## src/rtl/fetch_queue.sv

```systemverilog
// Instruction-fetch front end: issues sequential fetch addresses, buffers in-order
// responses with their PCs in a small FIFO and hands {pc, inst} to decode.
module fetch_queue #(
    parameter logic [31:0] RESET_PC = 32'h8000_0000,
    parameter int          DEPTH    = 4
) (
    input  logic        clk,
    input  logic        rst,
    output logic        req_valid,
    input  logic        req_ready,
    output logic [31:0] req_addr,
    input  logic        resp_valid,
    input  logic [31:0] resp_data,
    output logic        out_valid,
    input  logic        out_ready,
    output logic [31:0] out_pc,
    output logic [31:0] out_inst,
    input  logic        jump,
    input  logic [31:0] jump_addr
);

    localparam int AW = $clog2(DEPTH);
    localparam int CW = AW + 1;
    localparam int SW = CW + 2;

    logic [31:0]   fetch_pc;
    logic [31:0]   resp_pc;
    logic [CW-1:0] count;
    logic [CW-1:0] inflight;
    logic [CW-1:0] drop_cnt;
    logic [AW-1:0] wr_ptr;
    logic [AW-1:0] rd_ptr;

    logic [31:0] pc_mem   [DEPTH];
    logic [31:0] inst_mem [DEPTH];

    logic [SW-1:0] credits_used;
    logic          resp_drop;
    logic          resp_live;
    logic          push;
    logic          pop;
    logic          fire;
    logic [CW-1:0] drop_after;
    logic [CW-1:0] infl_after;
    logic [31:0]   redirect_pc;

    // Every outstanding request, live or stale, holds a FIFO slot so a push can never overflow.
    assign credits_used = SW'(count) + SW'(inflight) + SW'(drop_cnt);
    assign req_valid    = rst && !jump && (credits_used < SW'(DEPTH));
    assign req_addr     = fetch_pc;
    assign fire         = req_valid && req_ready;

    assign resp_drop = resp_valid && (drop_cnt != '0);
    assign resp_live = resp_valid && (drop_cnt == '0);
    assign push      = resp_live && !jump;

    assign out_valid = (count != '0) && !jump;
    assign pop       = out_valid && out_ready;
    assign out_pc    = (count != '0) ? pc_mem[rd_ptr]   : '0;
    assign out_inst  = (count != '0) ? inst_mem[rd_ptr] : '0;

    assign drop_after  = drop_cnt - CW'(resp_drop);
    assign infl_after  = inflight - CW'(resp_live);
    assign redirect_pc = {jump_addr[31:2], 2'b00};

    always_ff @(posedge clk or negedge rst) begin
        if (!rst) begin
            fetch_pc <= RESET_PC;
            resp_pc  <= RESET_PC;
            count    <= '0;
            inflight <= '0;
            drop_cnt <= '0;
            wr_ptr   <= '0;
            rd_ptr   <= '0;
        end else if (jump) begin
            // Live requests still in memory become stale and are discarded on return.
            fetch_pc <= redirect_pc;
            resp_pc  <= redirect_pc;
            count    <= '0;
            wr_ptr   <= '0;
            rd_ptr   <= '0;
            inflight <= '0;
            drop_cnt <= drop_after + infl_after;
        end else begin
            if (fire) begin
                fetch_pc <= fetch_pc + 32'd4;
            end
            inflight <= infl_after + CW'(fire);
            drop_cnt <= drop_after;
            if (push) begin
                wr_ptr  <= wr_ptr + AW'(1);
                resp_pc <= resp_pc + 32'd4;
            end
            if (pop) begin
                rd_ptr <= rd_ptr + AW'(1);
            end
            count <= count + CW'(push) - CW'(pop);
        end
    end

    always_ff @(posedge clk) begin
        if (push) begin
            pc_mem[wr_ptr]   <= resp_pc;
            inst_mem[wr_ptr] <= resp_data;
        end
    end

endmodule

```

## config.mk

```make
export PLATFORM = asap7
export DESIGN_NAME = fetch_queue
export DESIGN_NICKNAME = d
export VERILOG_FILES = /design/src/rtl/fetch_queue.sv
export SDC_FILE = /design/constraint.sdc
export NUM_CORES = 1
export LEC_CHECK = 0
export BUFFER_PORTS_ARGS = -buffer_cell BUFx2_ASAP7_75t_R
export CAP_MARGIN = 20
export CORE_ASPECT_RATIO = 0.6
export CORE_MARGIN = 1.2
export CORE_UTILIZATION = 30
export CORNER = BC
export CTS_CLUSTER_DIAMETER = 50
export CTS_CLUSTER_SIZE = 30
export DETAILED_ROUTE_END_ITERATION = 7
export PLACE_DENSITY = 0.59
export RECOVER_POWER = 25
export SETUP_SLACK_MARGIN = 15.0
export SLEW_MARGIN = 20
export SYNTH_ARGS = -nofsm -noshare
export SYNTH_HDL_FRONTEND = slang
export SYNTH_SLANG_ARGS = --single-unit
```

## constraint.sdc

```tcl
# times in ps, capacitances in fF
create_clock -name clk -period 490 [get_ports clk]
set_clock_uncertainty 20 [all_clocks]
set_input_delay 24.5 -clock clk [delete_from_list [all_inputs] [get_ports clk]]
set_output_delay 24.5 -clock clk [all_outputs]
set_load 1 [all_outputs]
```

Yosys cells after proc, flatten, opt, wreduce, memory -nomap -nowiden

Memories as Yosys holds them, arrays and structs flattened.
Index checks and enable logic that the tools add are counted.

Add/sub/neg operators: 12
$lt $le $gt $ge: 1
Mux-type cells: 15
Reductions and logical operators: 15

Operators by type and width:

| kind                    | number |
|---|---|
| $mux W32                | 6 |
| $add A32 B3 Y32 const B | 2 |
| $mux W3                 | 3 |
| $sub A3 B1 Y3           | 3 |
| $logic_and A1 B1 Y1     | 8 |
| $mux W2                 | 4 |
| $add A3 B1 Y3           | 2 |
| $reduce_bool A2 Y1      | 3 |
| $reduce_bool A3 Y1      | 2 |
| $add A4 B3 Y5           | 1 |
| $lt A5 B3 Y1 const B    | 1 |
| $add A2 B1 Y2 const B   | 2 |
| $add A3 B3 Y4           | 1 |
| $add A3 B3 Y3           | 1 |
| $logic_not A3 Y1        | 1 |
| $mux W1                 | 2 |
| $logic_not A1 Y1        | 1 |

Register bits: 77
Bits in writable memories: 256
Output and inout bits: 98
Logic and storage cells: 52
Memories kept: 2

Memories:

| memory   | words | width | rd ports | clocked after Yosys merged registers in | write ports | RTL line | text |
|---|---|---|---|---|---|---|---|
| inst_mem | 4     | 32    | 1        | 0                                       | 1           | 35       | `logic [31:0] inst_mem [DEPTH];` |
| pc_mem   | 4     | 32    | 1        | 0                                       | 1           | 34       | `logic [31:0] pc_mem [DEPTH];` |

Depth between registers and ports, before layout

Gate-level depths: netlist (run 1).

Depth in word-level cells: 7
Gate-level depth with buffers: 10

Least setup slack after synthesis (run 1)

OpenSTA, ideal clock, no wires.

Path kind: register to register
Start point: reg drop_cnt[1]
End point: reg count[2]
Library setup time: 14.6 ps
Arrival: 241.8 ps
Required time: 455.4 ps
Path slack: 213.5 ps
Cell stages (with the launch flop): 11
Clock period less this slack: 276.5 ps
Cell sequence: DFFASRHQNx1 -> BUFx3 -> AND4x1 -> BUFx2 -> XNOR2x2 -> OR3x1 -> INVx1 -> FAx1 -> XNOR2x2 -> XNOR2x2 -> AND2x2

Cells in the longest elaborated chain, start to end: 6

Ends and longest elaborated chain:

| item                   | RTL line | text |
|---|---|---|
| start, declared        | 30       | `logic [CW-1:0] drop_cnt;` |
| start signal, assigned | 83       | `drop_cnt <= drop_after + infl_after;` |
| start signal, assigned | 89       | `drop_cnt <= drop_after;` |
| $logic_not A3 Y1       | 54       | `assign resp_live = resp_valid && (drop_cnt == '0);` |
| $logic_and A1 B1 Y1    | 54       |  |
| $logic_and A1 B1 Y1    | 55       | `assign push = resp_live && !jump;` |
| $add A3 B1 Y3          | 97       | `count <= count + CW'(push) - CW'(pop);` |
| $sub A3 B1 Y3          | 97       |  |
| $mux W3                | 75       | `end else if (jump) begin` |
| end signal, assigned   | 97       |  |
| end, declared          | 28       | `logic [CW-1:0] count;` |

Every way passes these cells.
A chain may end at the register's enable or synchronous reset.

Worst setup path after layout (run 1)

Start point: reg rd_ptr[0]
End point: out out_pc[23]

Cells in the longest elaborated chain, start to end: 2

Ends and longest elaborated chain:

| item                   | RTL line | text |
|---|---|---|
| start, declared        | 32       | `logic [AW-1:0] rd_ptr;` |
| start signal, assigned | 95       | `rd_ptr <= rd_ptr + AW'(1);` |
| $mem_v2 Z4 W32         | n/a      |  |
| $mux W32               | 59       | `assign out_pc = (count != '0) ? pc_mem[rd_ptr] : '0;` |
| end, declared          | 16       | `output logic [31:0] out_pc,` |

Every way passes these cells.

==> results by group, run 1 <==
Outcome
  – Status: finished clean

Floorplan
  – Die Wd: 38.5 um
  – Row count: 79
  – Die Ht: about 24 um
  – Initial Util: 30.5%
  – I/O pin count: approximately 170
  – Core Footprint: slightly below 800 sq um
  – Die area: roughly 900 sq um

Global routing
  – Largest net degree at the start of global routing: 72
  – Vias in the first global route: 16635
  – Grt ovf: 0
  – GRT Overall Usage: 7.16%
  – First-pass GRT wire length: roughly 8700 um

Synth
  – Cell Area, Synth: roughly 230 sq um
  – Main synth FF type: DFFHQNx1
  – Area share of the largest cell type after synthesis: 30.8%
  – Yosys top cell by area: DFFHQNx1
  – Synth area leaders: DFFHQNx1 31%, DFFASRHQNx1 12%, NAND2x1 7.6%
  – YS warnings: 1
  – Post-Syn Area per Cell: around 0.13 sq um
  – Ys async rst share: a little under a quarter
  – Yosys cell types: 40
  – Commonest cells post-synth: 248 x DFFHQNx1, 204 x NAND2x1, 184 x AO21x1, 169 x INVx1, 158 x AND2x2
  – Number of synthesized register bits: between 300 and 400
  – Cells after synthesis: between 1500 and 2000
  – Post-synthesis sequential area ratio: around 43%
  – Most frequent cell after synthesis: DFFHQNx1

STA
  – Slew Limit Headroom: between 30 and 40%
  – Slew @ Worst Pin: between 200 and 250 ps
  – Slew Viols, Final: 0
  – Setup TNS: 0 ps
  – Tmin final: roughly 370 ps
  – Fmax: 2670 MHz
  – Final worst slack: 116 ps
  – RSZ-0062 raised after global routing: false
  – WHS: 0.165 ps
  – Period utilization: 76.4%
  – Setup Viol. Count Final: 0
  – Final hold viol count: 0

Min path
  – Hold Crit Endpoint: inst_mem[2][20]
  – Critical hold path startpoint: resp_data[20]
  – Min-delay worst type: in -> reg
  – Hold Path Depth: 6

Layout
  – Layout Cells excl Fill: roughly 2500
  – Fillers: approximately 3500
  – P&R area growth vs syn: 18.4%
  – Final net count: 2358
  – Ant. Diodes: 0
  – Share of layout cells above drive strength 1: 45.9%
  – Post-layout util: 36.1%

Power
  – Int Pwr: between 2 and 3 mW
  – Peak supply drop: between 0.004 and 0.005 V
  – Seq pwr share: a little over two fifths
  – P_sw: roughly 1.2 mW
  – PD cells: between 10000 and 15000 mW/mm^2
  – Total leakage power: between 150 and 200 nW
  – Comb power frac: a little over two fifths
  – Clk network pwr share: between 15 and 20%
  – Switching Share: about a third

Detailed routing
  – Total wire length: approximately 5700 um
  – Antenna Nets Post-Route: 0
  – DRT Pass-1 Iters: 4
  – Vias: about 18000
  – DR WL/cell: about 2.3 um
  – DR vias/cell: just over 7
  – Drt drc: 0
  – Initial DRC Count: about 430

Critical path
  – Worst R2R End: inst_mem[0][19]
  – RR Startpoint: drop_cnt[1]
  – Critical Path Start: rd_ptr[0]
  – Critical Path Max Stage Delay: approximately 130 ps
  – Register-to-register setup slack: approximately 130 ps
  – CP startpoint kind: flop
  – CP required: about 450 ps
  – Depth of the worst register-to-register path: 7
  – Critical Path AT: approximately 330 ps
  – CP Capture Type: output pin
  – Slowest stage cell, crit path: DFFASRHQNx1
  – Crit Path Class: reg -> out
  – Crit path cell chain: BUFx6f -> NAND2x1 -> OA211x2 -> OA21x2 -> BUFx2
  – Crit-path max FO: 45

Place
  – PortBufs: approximately 160
  – Hpwl dp: about 3700 um
  – Placed insts: between 2000 and 2500
  – Final GP Congestion: 0.538
  – DP Worst Slack: around 140 ps

Clocking
  – TritonCTS clock tree: built
  – Later-pin clock latency in the skew report: about 68 ps
  – Setup Fix Bufs, Post-CTS: 0
  – Clk sinks: about 320
  – CTS max path bufs: 3
  – CTS buffer count: 14
  – Clock Root Buffer: BUFx8
  – H-tree levels: 1
  – Clock transition at path regs: roughly 20 ps

Run
  – Max Cap Viol: 0
## metrics by stage
| stage | cell area, sq um | power (mW) |
|---|---|---|
| finish | 278 | 3.85 |
| global route | 278 | 3.98 |
| CTS | 278 | 3.87 |
| detailed placement | 247 | 3.18 |
| global placement | 247 | 3.17 |
| floorplan | 238 | 2.84 |
## registers in the layout, indices dropped and copies added (netlist names)
name      flops
req_addr     30
inflight      3
drop_cnt      3
wr_ptr        2
pc_mem      120
count         3
inst_mem    128
resp_pc      30
rd_ptr        2
## cells by family (layout without fill, tap and decap cells)
family | Yosys count | after routing | synth area share, %
AOI/OAI and AO/OA | 546 | 546 | 24.4
DFF | 321 | 321 | 42.6
xor gates and xnor gates | 41 | 41 | 2.80
other | 2 | 77 | 0.0373
adders and majority gates | 3 | 3 | 0.230
and+or+nand+nor | 569 | 569 | 21.8
buffers and inverters | 323 | 733 | 8.11
## area by class of cell
| cell class | instances | area [sq um] | share of cell area (%) |
|---|---|---|---|
| clock buffers | 19 | 4.67 | 1.68 |
| clock inverters | 1 | 0.350 | 0.126 |
| inverters | 169 | 7.39 | 2.66 |
| multi-input cells | 1159 | 116 | 41.7 |
| flip-flops and latches | 321 | 100 | 36.0 |
| well taps | 198 | 5.77 | 2.08 |
| tie cells | 77 | 3.37 | 1.21 |
| repair buffers | 544 | 40.6 | 14.6 |
## worst max-delay path: cells and delay by family (launching register included)
kind / cells / cell delay (ps)
buf+inv: 2 / 57
flops: 1 / 127
compound gates: 2 / 45
simple gates: 1 / 10
## routing by layer
metal / share of wire [%] / wire length, um / track usage [%]
M2: 42 / 2400 / 17.8
M3: 47 / 2670 / 14.3
M4: 7.1 / 406 / 1.22
M5: 3.5 / 199 / 1.46
M6: 0 / 0 / 0
M7: 0 / 0 / 0
## power by group through the flow
stage	clock [mW]	sequential [mW]	combinational, mW
floorplan	0	1.59	1.25
global placement	0	1.65	1.52
detailed placement	0	1.65	1.53
CTS	0.608	1.61	1.64
global route	0.633	1.63	1.72
finish	0.599	1.61	1.63
## cells in the final DEF (no fill, tap or decap), types with 23 or more instances in the layout
cell,netlist,final
BUFx2,135,518
DFFHQNx1,248,248
NAND2x1,204,204
AO21x1,184,184
INVx1,169,169
AND2x2,158,158
OA21x2,136,136
OA211x2,125,125
NOR2x1,84,84
DFFASRHQNx1,73,73
TIEHIx1,1,73
AOI21x1,56,56
OR3x1,39,39
XNOR2x2,23,23
## worst max-delay path by stage
stage	slack, ps	endpoint	cells after the start
2_1_floorplan	214	count[2]	10
4_1_cts	116	out_pc[18]	5
3_5_place_dp	145	inst_mem[3][17]	6
3_3_place_gp	146	inst_mem[3][17]	6
6_report	116	out_pc[23]	5
5_1_grt	99	out_pc[17]	5
## timing repair
action,4_1_cts,5_1_grt
hold buffers,351,0
gates resized for setup,0,0
hold endpoints to repair,224,0
No activity file was read; power rests on OpenSTA's default activity.
==> inputs of run 2 (changes only) <==
==> constraint.sdc (replaced) <==
# times in ps, capacitances in fF
create_clock -name clk -period 360 [get_ports clk]
set_clock_uncertainty 20 [all_clocks]
set_input_delay 18 -clock clk [delete_from_list [all_inputs] [get_ports clk]]
set_output_delay 18 -clock clk [all_outputs]
set_load 1 [all_outputs]
==> run 2 against run 1 <==
Die area unchanged; non-clock buffer count increased by 53; critical path type unchanged; sequential power is 35% higher; via count up 2.8%; total power increased by 37%; sequential share of layout area decreased by 0.56 points; critical path depth down 1; utilization up 0.57 points; register-to-register slack worse by 89 ps; routed wire length up 1.6%.
==> results by group, run 2 (same netlist as run 1, synthesis figures left out) <==
Outcome
  – Status: finished clean

Global routing
  – Grt M3 use: 14.6%
  – First-pass GRT wire length: around 8900 um
  – M2 Use GR: between 15 and 20%
  – Largest net degree at the start of global routing: 79
  – Vias in the first global route: 16905
  – M4 usage in global routing: around 1.3%
  – Grt ovf: 0
  – GRT Overall Usage: between 7 and 8%
  – Busiest layer in global routing: M2

Power
  – PD cells: around 19000 mW/mm^2
  – Total leakage power: ~180 nW
  – Peak supply drop: slightly below 0.007 V
  – Power, Total: roughly 5.3 mW

Detailed routing
  – M3 Wirelength: 2720 um
  – DRT Pass-1 Iters: 4
  – M2 WL: between 2000 and 2500 um
  – Total wire length: 5770 um
  – Detail Route M4 WL: roughly 440 um
  – DR WL/cell: between 2 and 2.5 um
  – Antenna Nets Post-Route: 0
  – Drt drc: 0
  – Vias: about 18000
  – Initial DRC Count: 331
  – DR vias/cell: between 7 and 8

Critical path
  – CP required: about 320 ps
  – Critical Path AT: just under 300 ps
  – Crit Path Class: reg -> out
  – Slowest stage cell, crit path: DFFASRHQNx1
  – CP startpoint kind: flop
  – CP Capture Type: output pin
  – Critical Path Max Stage Delay: ~57 ps
  – CP Buf/Inv Count: 2
  – Crit path cell chain: BUFx6f -> OA211x2 -> OA21x2 -> BUFx2
  – Crit-path max FO: a little under 80
  – Kind of cell adding the most delay to the critical path: compound AO/OA/AOI/OAI gates

Clocking
  – CTS max path bufs: 3
  – Clock transition at path regs: between 20 and 25 ps
  – TritonCTS clock tree: built
  – Later-pin clock latency in the skew report: between 60 and 70 ps
  – Setup Fix Bufs, Post-CTS: 0
  – CTS buffer count: 14
  – Clk sinks: ~320
  – H-tree levels: 1
  – Clock Root Buffer: BUFx8

Layout
  – Storage element area: ~100 sq um
  – Layout Cells excl Fill: around 2500
  – Ant. Diodes: 0
  – Cell area after layout: 282 sq um
  – Largest regs: inst_mem: 128 flops, pc_mem: 120 flops
  – Most common library cell in the layout ignoring fill and taps: BUFx2
  – Fillers: around 3500
  – Most frequent cells in the layout: 563 x BUFx2, 248 x DFFHQNx1, 204 x NAND2x1, 184 x AO21x1, 169 x INVx1
  – Post-layout util: 36.7%
  – P&R area growth vs syn: 20.3%
  – Share of layout cells above drive strength 1: between 40% and 50%
  – Most flop-heavy register: inst_mem
  – Area of the multi-input gates: about 120 sq um
  – Largest register FFs: around 130
  – Final net count: ~2400

Place
  – Hpwl dp: roughly 3700 um
  – PortBufs: 161
  – Placed insts: around 2100
  – DP Worst Slack: roughly 51 ps
  – Post-DP Area: between 200 and 250 sq um
  – Final GP Congestion: 0.546

Floorplan
  – Row count: just under 80
  – Initial Util: 30.5%
  – Die area: 927 sq um
  – I/O pin count: roughly 170
  – Die Wd: a little under 40 um
  – Die Ht: between 20 and 25 um
  – Core Footprint: about 770 sq um

STA
  – Slew @ Worst Pin: ~250 ps
  – Fmax: between 3000 and 4000 MHz
  – Slew Viols, Final: 0
  – WHS: 1.48 ps
  – Setup Viol. Count Final: 0
  – Slew Limit Headroom: between 20% and 30%
  – Final worst slack: ~31 ps
  – Setup TNS: 0 ps
  – Final hold viol count: 0
  – Period utilization: about nine tenths
  – RSZ-0062 raised after global routing: false
  – Tmin final: about 330 ps

Min path
  – Min-delay worst type: in -> reg

Run
  – Max Cap Viol: 0
## run 2: cell count changes in the layout (fill, tap and decap cells not counted), sizes merged
| cell | before | now |
|---|---|---|
| BUF | 563 | 617 |
## run 2: worst register-to-register path: cells and delay by family (launching register included)
kind | cells | stage delay (ps)
flip-flops | 1 | 69
buffers and inverters | 1 | 50
AO/OA/AOI/OAI | 1 | 36
AND/OR/NAND/NOR | 3 | 138
## run 2: timing repair
item | 4_1_cts | 5_1_grt
endpoints found under the hold margin | 274 | 0
resized for setup | 0 | 0
hold buffers | 395 | 0
## run 2: final timing paths
kind / startpoint / to / slack [ps] / depth (start not counted)
min reg2reg: pc_mem[0][2] / pc_mem[0][2] / 17 / 1
max: rd_ptr[0] / out_inst[28] / 31 / 4
min: req_ready / inflight[2] / 1 / 7
max reg2reg: drop_cnt[1] / pc_mem[1][20] / 39 / 5
min in group asynchronous: rst / inflight[2] / 2 / 7
max in group asynchronous: rst / req_addr[31] / 165 / 7
## run 2: area by class of cell
cell class / count / area share (%)
multi-input cells: 1159 / 41.0
flip-flops and latches: 321 / 35.4
repair buffers: 597 / 15.9
inverters: 169 / 2.62
well taps: 198 / 2.04
clock buffers: 20 / 1.68
tie cells: 77 / 1.19
clock inverters: 1 / 0.124
## run 2: power by group
| group | internal, mW | switching, mW | total, mW |
|---|---|---|---|
| Clock | 0.365 | 0.461 | 0.826 |
| Sequential | 1.90 | 0.282 | 2.18 |
| Combinational | 1.29 | 0.960 | 2.25 |
## run 2: metal layers
layer | vias up | part of all wire (%)
M1 | 6988 | -
M2 | 10138 | 42
M3 | 1007 | 47
M4 | 170 | 7.7
M5 | 0 | 3.2
M6 | 0 | 0
M7 | - | 0
==> inputs of run 3 (changes only) <==
--- a/config.mk
+++ b/config.mk
@@ -14,6 +14,7 @@
 export CTS_CLUSTER_DIAMETER = 50
 export CTS_CLUSTER_SIZE = 30
 export DETAILED_ROUTE_END_ITERATION = 7
+export HOLD_SLACK_MARGIN = 3.0
 export PLACE_DENSITY = 0.59
 export RECOVER_POWER = 25
 export SETUP_SLACK_MARGIN = 15.0
==> run 3 against run 2 <==
Count of clock-buffer cells in the layout unchanged; non-clock buffer count is 25 higher; total power up 0.13%; sequential share of layout area fell by 0.23 points; via count up 1.3%; clock power about the same; fmax shrank 1.4%; largest cell class unchanged; largest power group unchanged; highest routed layer unchanged.
==> results by group, run 3 (same netlist as run 1, synthesis figures left out) <==
Global routing
  – First-pass GRT wire length: ~8900 um
  – Grt ovf: 0
  – Vias in the first global route: about 17000
  – Largest net degree at the start of global routing: 79
  – GRT Overall Usage: between 7 and 8%

Critical path
  – CP startpoint kind: flop
  – Crit-path max FO: 78
  – Critical Path AT: roughly 300 ps
  – Slowest stage cell, crit path: DFFASRHQNx1
  – Crit Path Class: reg -> out
  – Crit path cell chain: BUFx6f -> OA211x2 -> OA21x2 -> BUFx2
  – CP Capture Type: output pin
  – Critical Path Max Stage Delay: roughly 57 ps
  – CP required: 322 ps

Clocking
  – Clk sinks: approximately 320
  – H-tree levels: 1
  – CTS max path bufs: 3
  – CTS buffer count: 14
  – CTS resizes: 0
  – Clock transition at path regs: approximately 25 ps
  – Clock Root Buffer: BUFx8
  – Later-pin clock latency in the skew report: 69 ps
  – TritonCTS clock tree: built

Detailed routing
  – DR WL/cell: 2.27 um
  – Initial DRC Count: between 300 and 400
  – M3 Wirelength: 2740 um
  – DRT Pass-1 Iters: 4
  – Drt drc: 0
  – Total wire length: approximately 5800 um
  – DR vias/cell: between 7 and 8
  – Detail Route M4 WL: around 450 um
  – Antenna Nets Post-Route: 0
  – Vias: between 15000 and 20000
  – M2 WL: ~2400 um

Layout
  – Largest regs: inst_mem: 128 flops, pc_mem: 120 flops
  – Layout Cells excl Fill: about 2600
  – Most flop-heavy register: inst_mem
  – Most common library cell in the layout ignoring fill and taps: BUFx2
  – Final net count: around 2400
  – Ant. Diodes: 0
  – Most frequent cells in the layout: 588 x BUFx2, 248 x DFFHQNx1, 204 x NAND2x1, 184 x AO21x1, 169 x INVx1
  – Cell area after layout: approximately 280 sq um
  – P&R area growth vs syn: 21.0%
  – Share of layout cells above drive strength 1: a little under half
  – Fillers: between 3000 and 4000
  – Largest register FFs: between 100 and 150
  – Post-layout util: ~37%

Power
  – Total leakage power: between 150 and 200 nW
  – Peak supply drop: 0.00673 V
  – PD cells: ~19000 mW/mm^2
  – Power, Total: 5.26 mW

Run
  – Max Cap Viol: 0

Floorplan
  – I/O pin count: between 150 and 200
  – Die area: slightly above 900 sq um
  – Row count: 79
  – Core Footprint: ~770 sq um
  – Die Ht: roughly 24 um
  – Initial Util: between 30% and 40%
  – Die Wd: just under 40 um

STA
  – Final hold viol count: 0
  – Slew Viols, Final: 0
  – Tmin final: between 300 and 400 ps
  – Slew Limit Headroom: between 20 and 25%
  – Period utilization: roughly 93%
  – Fmax: about 3000 MHz
  – Setup TNS: 0 ps
  – RSZ-0062 raised after global routing: false
  – Setup Viol. Count Final: 0
  – Final worst slack: 25.9 ps
  – WHS: between 4 and 5 ps
  – Slew @ Worst Pin: roughly 250 ps

Place
  – DP Worst Slack: 50.7 ps
  – Final GP Congestion: approximately 0.55
  – Post-DP Area: 249 sq um
  – PortBufs: around 160
  – Placed insts: roughly 2100
  – Hpwl dp: ~3700 um

Outcome
  – Status: finished clean

Min path
  – Min-delay worst type: in -> reg
[run 3: cell types whose count changed in the layout (fill, tap and decap cells not counted)]
cell   delta
BUFx2    +25
[run 3: report_power, final]
| group | switching (mW) | internal, mW |
|---|---|---|
| Sequential | 0.282 | 1.90 |
| Clock | 0.462 | 0.365 |
| Combinational | 0.961 | 1.29 |
[run 3: layer usage]
metal | global-route usage, % | share of wire (%)
M5 | 1.33 | 3.2
M7 | 0 | 0
M4 | 1.27 | 7.8
M2 | 18.3 | 42
M3 | 14.7 | 47
M6 | 0 | 0
[run 3: area by class of cell]
type,count,area (sq um),area share (%)
tie cells,77,3.37,1.19
multi-input cells,1159,116,40.8
repair buffers,622,46.7,16.4
well taps,198,5.77,2.03
clock inverters,1,0.350,0.123
inverters,169,7.39,2.60
flip-flops and latches,321,100,35.2
clock buffers,20,4.74,1.67
[run 3: worst max-delay path: cells and delay by family (launching register included)]
family                 cells  cell delay (ps)
AO/OA/AOI/OAI              2               73
flip-flops                 1               57
buffers and inverters      2               43
[run 3: what timing repair did]
| action | 4_1_cts | 5_1_grt |
|---|---|---|
| hold buffers | 419 | 1 |
| endpoints found under the hold margin | 275 | 1 |
| setup buffers | 0 | 0 |
[run 3: final timing paths]
kind | startpoint | to | slack (ps) | cells after the start
min in group asynchronous | rst | inflight[2] | 13 | 8
min reg2reg | pc_mem[0][2] | pc_mem[0][2] | 17 | 1
max reg2reg | drop_cnt[1] | pc_mem[1][20] | 40 | 5
min | jump_addr[7] | req_addr[7] | 4 | 7
max in group asynchronous | rst | req_addr[31] | 156 | 8
max | rd_ptr[0] | out_inst[28] | 26 | 4
